===== src/rtl/nibble_serial_addsub.sv =====
// Nibble-serial add/subtract: WIDTH-bit operands summed one 4-bit slice per clock, LSB first.
// Optional saturation on signed overflow is enabled by defining NIBBLE_SERIAL_ADDSUB_SAT_EN.
module nibble_serial_addsub #(
   parameter int WIDTH = 16
) (
   input  logic             clk,
   input  logic             rst,
   input  logic             in_valid,
   output logic             in_ready,
   input  logic [WIDTH-1:0] a,
   input  logic [WIDTH-1:0] b,
   input  logic             sub,
   output logic             out_valid,
   input  logic             out_ready,
   output logic [WIDTH-1:0] result,
   output logic             carry,
   output logic             overflow,
   output logic             zero
);
   localparam int N  = WIDTH / 4;
   localparam int IW = (N > 2) ? $clog2(N) : 1;

   typedef enum logic [1:0] {
      IDLE = 2'd0,
      RUN  = 2'd1,
      DONE = 2'd2
   } state_t;

   state_t           state;
   state_t           state_next;
   logic [WIDTH-1:0] a_reg;
   logic [WIDTH-1:0] b_reg;
   logic [WIDTH-1:0] acc;
   logic [WIDTH-1:0] acc_next;
   logic [WIDTH-1:0] final_res;
   logic             cin;
   logic [IW-1:0]    idx;
   logic [3:0]       a_nib;
   logic [3:0]       b_nib;
   logic [3:0]       s_nib;
   logic             c_out;
   logic             c_msb;
   logic             final_ovf;
   logic             last;
   logic             accept;
   logic             handoff;

   function automatic logic [4:0] nib_add(input logic [3:0] x, input logic [3:0] y, input logic ci);
      nib_add = {1'b0, x} + {1'b0, y} + {4'b0000, ci};
   endfunction

   assign in_ready = (state == IDLE) && !rst;
   assign accept   = in_valid && in_ready;
   assign handoff  = out_valid && out_ready;
   assign last     = (idx == IW'(N - 1));

   // State register
   always_ff @(posedge clk) begin
      if (rst) begin
         state <= IDLE;
      end else begin
         state <= state_next;
      end
   end

   // Next-state decode
   always_comb begin
      state_next = state;
      case (state)
         IDLE: if (accept) state_next = RUN;  else state_next = IDLE;
         RUN:  if (last)   state_next = DONE; else state_next = RUN;
         DONE: if (handoff) state_next = IDLE; else state_next = DONE;
         default: state_next = IDLE;
      endcase
   end

   // Current nibble slice; carry into the slice MSB is recovered from the sum bit for overflow
   always_comb begin
      a_nib          = a_reg[{idx, 2'b00} +: 4];
      b_nib          = b_reg[{idx, 2'b00} +: 4];
      {c_out, s_nib} = nib_add(a_nib, b_nib, cin);
      c_msb          = a_nib[3] ^ b_nib[3] ^ s_nib[3];
      final_ovf      = c_msb ^ c_out;
      acc_next       = acc;
      acc_next[{idx, 2'b00} +: 4] = s_nib;
      final_res      = acc_next;
`ifdef NIBBLE_SERIAL_ADDSUB_SAT_EN
      if (final_ovf) begin
         final_res = a_reg[WIDTH-1] ? {1'b1, {(WIDTH-1){1'b0}}} : {1'b0, {(WIDTH-1){1'b1}}};
      end else begin
         final_res = acc_next;
      end
`endif
   end

   // Operand capture, nibble sequencing and registered result/flags
   always_ff @(posedge clk) begin
      if (rst) begin
         a_reg     <= {WIDTH{1'b0}};
         b_reg     <= {WIDTH{1'b0}};
         acc       <= {WIDTH{1'b0}};
         cin       <= 1'b0;
         idx       <= {IW{1'b0}};
         result    <= {WIDTH{1'b0}};
         carry     <= 1'b0;
         overflow  <= 1'b0;
         zero      <= 1'b0;
         out_valid <= 1'b0;
      end else begin
         case (state)
            IDLE: begin
               if (accept) begin
                  a_reg <= a;
                  b_reg <= b ^ {WIDTH{sub}};
                  cin   <= sub;
                  idx   <= {IW{1'b0}};
                  acc   <= {WIDTH{1'b0}};
               end
            end
            RUN: begin
               acc <= acc_next;
               cin <= c_out;
               idx <= idx + IW'(1'b1);
               if (last) begin
                  idx       <= {IW{1'b0}};
                  result    <= final_res;
                  carry     <= c_out;
                  overflow  <= final_ovf;
                  zero      <= (final_res == {WIDTH{1'b0}});
                  out_valid <= 1'b1;
               end
            end
            DONE: begin
               if (handoff) begin
                  out_valid <= 1'b0;
               end
            end
            default: begin
               out_valid <= 1'b0;
            end
         endcase
      end
   end

endmodule


===== config.mk =====
export PLATFORM = ihp-sg13g2
export DESIGN_NAME = nibble_serial_addsub
export DESIGN_NICKNAME = d
export VERILOG_FILES = /design/src/rtl/nibble_serial_addsub.sv
export SDC_FILE = /design/constraint.sdc
export NUM_CORES = 1
export LEC_CHECK = 0
export ABC_CLOCK_PERIOD_IN_PS = 1700
export BUFFER_PORTS_ARGS = -buffer_cell sg13g2_buf_2
export CORE_UTILIZATION = 42
export DETAILED_ROUTE_END_ITERATION = 7
export GPL_ROUTABILITY_DRIVEN = 0
export PLACE_DENSITY_LB_ADDON = 0.2
export SLEW_MARGIN = 20
export SYNTH_ARGS = -nofsm -noshare
export SYNTH_HDL_FRONTEND = slang
export SYNTH_SLANG_ARGS = --single-unit

===== constraint.sdc =====
create_clock -name clk -period 1.7 [get_ports clk]
set_clock_uncertainty 0.2 [all_clocks]
set_input_delay 0.34 -clock clk [delete_from_list [all_inputs] [get_ports clk]]
set_output_delay 0.34 -clock clk [all_outputs]
set_load 0.01 [all_outputs]

==> results.txt, run 1 <==
----------------------------------------------------
[Clocking]
  Latest clock arrival within the worst-skew pair ... 0.34 ns
  TritonCTS Buffers ... 17
  Number of buffers between clock root and the deepest sink ... 2
  Clock H-tree levels ... 4
  TritonCTS clock tree ... built
  Cell chosen for the clock root ... buf_4
  Total number of clock tree sinks ... 71
  Post-CTS clock slew at the launch and capture registers of the worst setup and hold paths ... 0.03 ns

[Drt]
  Number of design rule violations left after detail routing ... 0
  Antenna violation net count after detailed routing ... 0
  Total wirelength of the detailed-routed design ... 12760 um
  Mean number of vias per cell ... 5.205
  Average wire per standard cell ... 21.09 um
  Total length of routed Metal4 wires ... 408 um
  Length of routed wiring on Metal2 ... 7067 um
  DR pass1 iterations ... 4
  Starting DRT DRC Count ... 156
  Total via count in the routed design ... 3149
  Metal3 Routed Length ... 5281 um

[Layout]
  Nets@finish ... 635
  FF+latch area ... 3482 um2
  Area of combinational cells with multiple inputs ... 2925 um2
  P&R area growth vs syn ... 31.26%
  Number of fill cells ... 839
  Antenna diodes ... 0
  Cell area after layout ... 8700 um2
  Share of layout cells above drive strength 1 ... 16.69%

[STA]
  Shortest clock period the worst path allows after layout ... 1.676 ns
  Final Hold Violating Endpoints ... 0
  Setup repair after global routing missed its margin ... true
  Final count of pins violating max slew ... 0
  Relative slew margins ... 89.46%
  Fmax ... 0.5968 GHz
  Setup violators final ... 0
  Number of max-fanout violations in the final report ... 1
  Tightest Pin Transition ... 0.2643 ns
  Period utilization ... 98.57%

[Setup path]
  Required time at the worst-slack endpoint ... 1.72 ns
  Largest fanout on the critical path ... 6
  Worst reg2reg path depth ... 10
  Crit end category ... flop
  Data arrival time at the worst-slack endpoint ... 1.69 ns
  Critical path type ... reg -> reg
  Startpoint class of the critical path ... flop
  Worst r2r src ... idx[0]
  Launch point of the critical path ... idx[0]

[Power and ir drop]
  Leakage component of the power ... 0.4484 uW
  Total power ... 3951 uW
  Internal power ... 3250 uW
  Relative contribution of sequential cells to total power ... 60.0%
  Relative contribution of the clock network to total power ... 30.3%
  Combinational power share ... 9.7%
  Total power density per cell area ... 454.1 nW/um2
  Switching part of the total ... 17.72%
  Switching pwr ... 700.1 uW
  Max rail drop VDD ... 10.07 mV

[Floorplan]
  Number of top-level design ports ... 58
  Die ar. ... 25800 um2
  Vertical die dimension ... 160.6 um
  Starting utilization of the core area ... 43.74%
  Placeable core area ... 15150 um2
  Die Span X ... 160.6 um
  Number of well taps ... 0
  Number of placement rows ... 32

[Yosys]
  Top cell types by occurrence after synthesis ... nand2_1, dfrbpq_1, nor2_1, o21ai_1, a21oi_1
  Post-synthesis cell area ... 6628 um2
  Total of warnings raised by yosys ... 1
  Seq/Total Area, Yosys ... 52.48%
  Count of cell types in the netlist ... 30
  Most frequently used cell type in the post-synthesis netlist ... nand2_1
  Dominant cell type by area after synthesis ... dfrbpq_1
  Prevailing post-synth register cell ... dfrbpq_1
  Mapped Cells ... 399
  Synth top area share ... 52.48%
  Dominant cells by area after synthesis ... dfrbpq_1, nand2_1, nor2_1
  Number of register bits inferred by synthesis ... 71
  Syn_area_per_cell ... 16.61 um2

[Place]
  Quantity of I/O buffers inserted on ports ... 57
  Half-perimeter wire length after detailed placement ... 9816 um
  Cell area after placement ... 7858 um2

[Min path]
  Worst min-delay path startpoint ... b[1]
  Number of stages on the worst hold path ... 4
  Hold Path Class ... in -> reg

[Outcome]
  Violations in the final reports ... fanout limit
  Status ... finished, violations left

[Global route]
  Number of antenna violations at the first check in global routing ... 0
  Via count of the first global-routing pass ... 3404
  Total grt overflow ... 0
  Global-route wire length before repair ... 20740 um
  Total routing usage reported by global routing ... 7.011%
  Maximum number of pins on one net before global-route repair ... 17

[Flow run]
  Number of maximum-capacitance constraint violations ... 0

----------------------------------------------------
[worst max-delay path, cell delays in order (launching register included)]
cell and delay, ns:
dfrbpq_2 0.19, buf_8 0.09, mux4_1 0.23, o21ai_1 0.10, buf_2 0.11, a21oi_2 0.08
or2_1 0.13, xnor2_1 0.19, buf_1 0.12, nand2_1 0.05, a21oi_1 0.06
[power by group through the flow]
stage,Sequential (uW),Combinational (uW),Clock (uW)
5_1_grt,2370,426,1290
3_3_place_gp,2390,332,0
2_1_floorplan,2380,238,0
6_report,2370,384,1200
3_5_place_dp,2390,338,0
4_1_cts,2370,363,1220
[stage by stage]
stage                     std cells  hold slack [ns]  setup TNS [ns]  util (%)  setup slack, ns
after detailed placement        552          0.08964        -0.02883     51.86         -0.01278
after global placement          552          0.08481               0     51.86          0.04479
after CTS                       598          0.01086               0     56.72         0.004930
after global routing            605         0.002058         -0.2516     57.41         -0.04279
final                           605          0.03134               0     57.41          0.02429
after floorplan                 469          0.07177               0         -          0.08244
[area by class of cell]
type                            count  area share, %
Clock inverter                      9         0.5631
Inverter                            5         0.3128
Sequential cell                    71          40.02
Multi-Input combinational cell    298          33.62
Tie cell                           71          5.923
Clock buffer                       17          4.505
Timing Repair Buffer              134          15.06
[final timing paths]
| kind | slack [ns] | to |
|---|---|---|
| setup / recovery | 0.02 | result[14] |
| hold / removal | 0.03 | b_reg[1] |
| setup reg to reg | 0.02 | result[14] |
| hold reg to reg | 0.09 | result[10] |
[kinds of logic after synthesis]
family | count (synthesis) | synth area share, %
xor gates and xnor gates | 23 | 5.037
other | 1 | 0.1095
DFF | 71 | 52.48
buffers and inverters | 29 | 3.778
muxes | 10 | 5.147
and+or+nand+nor | 191 | 22.78
AOI/OAI and AO/OA | 74 | 10.67
[cell usage in the layout, fill, tap and decap left out, types with 14 or more instances in the layout]
cell           netlist  routed
nand2_1             86      84
tiehi                1      71
buf_2                2      70
dfrbpq_1            71      69
nor2_1              54      52
buf_1               20      43
o21ai_1             31      31
a21oi_1             30      29
nor3_1              19      19
buf_8                0      19
dlygate4sd3_1        0      17
xor2_1              16      16
inv_1                5      14
[layer usage]
layer   GRT usage (%)  up-vias  share of wire, %
Metal1              -     1756                 -
Metal2          18.24     1341                55
Metal3          10.62       52                41
Metal4        0.08761        0               3.2
Metal5              0        -                 0
[what timing repair did]
item | in CTS | in global routing
hold endpoints to repair | 16 | 1
setup buffers | 4 | 6
setup endpoints to repair | 5 | 25
gates resized for setup | 2 | 14
cloned | 0 | 0
hold buffers | 16 | 1
pin swaps | 5 | 16
Note: power is estimated with default switching activity, not from simulation.
==> run 2, diff against run 1 <==
Settings changed: CELL_PAD_IN_SITES_DETAIL_PLACEMENT from default to 0, CELL_PAD_IN_SITES_GLOBAL_PLACEMENT from default to 1, CORE_UTILIZATION 42 to 41, GPL_TIMING_DRIVEN from default to 0.
==> run 2 against run 1 <==
  * The run ends with fanout limit, setup timing unresolved
  * Sequential power hardly changed
  * Fmax is 3.5% lower
  * Non-clock buffer count is 4 higher
  * Hold slack better by 0.00090 ns
  * First-iteration DRC count is 2.6% lower
  * Sequential cell count stayed put
==> results.txt, run 2 (synthesis gave the netlist of run 1 again) <==
----------------------------------------------------
[Outcome]
  Status ... finished, violations left
  Violations in the final reports ... fanout limit, setup timing

[Layout]
  Final core area utilization ... 55.98%
  P&R area growth vs syn ... 33.51%
  Share of layout cells above drive strength 1 ... 18.23%
  Most common library cell in the layout ignoring fill and taps ... nand2_1
  Number of fill cells ... 900
  Final instance count without filler cells ... 609
  FF+latch area ... 3482 um2
  Antenna diodes ... 0
  Most used cells in the layout excluding fill and tap cells ... nand2_1, tiehi, buf_2, dfrbpq_1, nor2_1
  Area of combinational cells with multiple inputs ... 2963 um2
  Nets@finish ... 639

[Setup path]
  Capture instance of the worst register-to-register path ... acc[3]
  Critical path type ... reg -> reg
  Standard cell with the maximum stage delay on the critical path ... mux4_1
  Worst r2r src ... idx[0]
  Worst reg2reg path depth ... 10
  Sequence of cells on the critical path ... buf_16 -> mux4_1 -> o21ai_1 -> buf_1 -> nand2_2 -> a221oi_1 -> o21ai_1 -> buf_8 -> nand3_1 -> a21oi_1
  Critical path's most frequent cell ... o21ai_1
  Buffers & Inverters on Critical Path ... 3
  Required time at the worst-slack endpoint ... 1.71 ns
  Crit end category ... flop
  Delay-heaviest family, CP ... compound AO/OA/AOI/OAI gates
  Largest fanout on the critical path ... 6
  Startpoint class of the critical path ... flop
  Maximum single-stage delay on the critical path ... 0.25 ns
  R2R Setup Slk ... -0.04 ns
  Data arrival time at the worst-slack endpoint ... 1.74 ns

[Global route]
  Global-route wire length before repair ... 22550 um
  Total routing usage reported by global routing ... 7.642%
  Via count of the first global-routing pass ... 3440
  Maximum number of pins on one net before global-route repair ... 17
  Number of antenna violations at the first check in global routing ... 0
  Total grt overflow ... 0

[Min path]
  Worst min-delay path startpoint ... in_valid
  Min-Delay Endpoint ... state[0]
  Number of stages on the worst hold path ... 3
  Hold Path Class ... in -> reg

[Clocking]
  Clock H-tree levels ... 4
  Latest clock arrival within the worst-skew pair ... 0.33 ns
  TritonCTS clock tree ... built
  Number of buffers between clock root and the deepest sink ... 2
  Post-CTS clock slew at the launch and capture registers of the worst setup and hold paths ... 0.03 ns
  TritonCTS Buffers ... 17
  Total number of clock tree sinks ... 71
  Cell chosen for the clock root ... buf_4

[Power and ir drop]
  Max rail drop VDD ... 8.364 mV
  Leakage component of the power ... 0.4795 uW
  Total power density per cell area ... 451.8 nW/um2

[Drt]
  DR pass1 iterations ... 4
  Number of design rule violations left after detail routing ... 0
  Average wire per standard cell ... 23.35 um
  Starting DRT DRC Count ... 152
  Antenna violation net count after detailed routing ... 0
  Mean number of vias per cell ... 5.371
  Total via count in the routed design ... 3271
  Total wirelength of the detailed-routed design ... 14220 um

[Floorplan]
  Number of well taps ... 0
  Number of placement rows ... 33
  Die ar. ... 26290 um2
  Die Span X ... 162.1 um
  Placeable core area ... 15810 um2
  Starting utilization of the core area ... 41.93%
  Number of top-level design ports ... 58
  Vertical die dimension ... 162.1 um

[Place]
  Cells after DPL ... 548
  Setup slack after placement ... -0.4098 ns
  Quantity of I/O buffers inserted on ports ... 56
  Half-perimeter wire length after detailed placement ... 10610 um

[STA]
  Relative slew margins ... 88.42%
  Final count of pins violating max slew ... 0
  Final Hold Violating Endpoints ... 0
  Period utilization ... 102.1%
  Number of max-fanout violations in the final report ... 1
  Tightest Pin Transition ... 0.2903 ns
  Setup repair after global routing missed its margin ... true
  Worst-case setup margin in the final layout ... -0.03582 ns
  Setup violators final ... 6
  Shortest clock period the worst path allows after layout ... 1.736 ns
  Hold Worst Slack ... 0.03225 ns
  Final setup TNS ... -0.1448 ns
  Fmax ... 0.5761 GHz

[Flow run]
  Number of maximum-capacitance constraint violations ... 0

----------------------------------------------------
run 2: cell types whose count changed in the layout (fill, tap and decap cells not counted), moves of 2 or more:
cell and change:
a21oi_1 -3, a21oi_2 +3, buf_1 +3, buf_16 +2
nand2_1 -2, nand2_2 +2
run 2: repair_timing:
action                                 CTS  global route
pin swaps                               11            10
setup endpoints to repair               48            41
setup buffers                           16             5
gates cloned                             0             0
hold buffers                            16             0
gates resized for setup                 20            11
endpoints found under the hold margin   16             0
run 2: worst max path at each step:
stage / from / endpoint / slack (ns) / cells after the start
CTS: idx[0] / zero / -0.04 / 8
global route: idx[0] / acc[3] / -0.11 / 10
detailed placement: idx[1] / zero / -0.41 / 11
floorplan: idx[0] / acc[11] / 0.08 / 8
finish: idx[0] / acc[3] / -0.04 / 10
global placement: idx[0] / acc[7] / -0.15 / 8
run 2: per-layer routing:
layer | global-route usage [%] | wire (um) | vias up
Metal5 | 0 | 16 | -
Metal3 | 11.59 | 5930 | 62
Metal1 | - | - | 1761
Metal4 | 0.3278 | 355 | 2
Metal2 | 19.60 | 7916 | 1446
run 2: power breakdown:
group / switching (uW) / total, uW / internal [uW]
registers: 24.6 / 2370 / 2340
logic: 222 / 433 / 210
clock network: 475 / 1200 / 724
run 2: tightest hold or removal path: stages:
cell and delay (ns):
buf_2 0.07, o21ai_1 0.09, nor3_1 0.03
run 2: area by class of cell:
cell class / count / area share, %
plain buffers: 23 / 2.420
clock buffers: 17 / 4.429
clock inverters: 9 / 0.5536
inverters: 5 / 0.3076
multi-input cells: 298 / 33.48
flip-flops and latches: 71 / 39.35
tie cells: 71 / 5.823
repair buffers: 115 / 13.64
run 2: stage by stage:
| stage | total power, uW | area [um2] |
|---|---|---|
| 3_5_place_dp | 2734 | 7811 |
| 3_3_place_gp | 2715 | 7644 |
| 4_1_cts | 4004 | 8753 |
| 5_1_grt | 4151 | 8849 |
| 2_1_floorplan | 2617 | 7136 |
| 6_report | 3998 | 8849 |
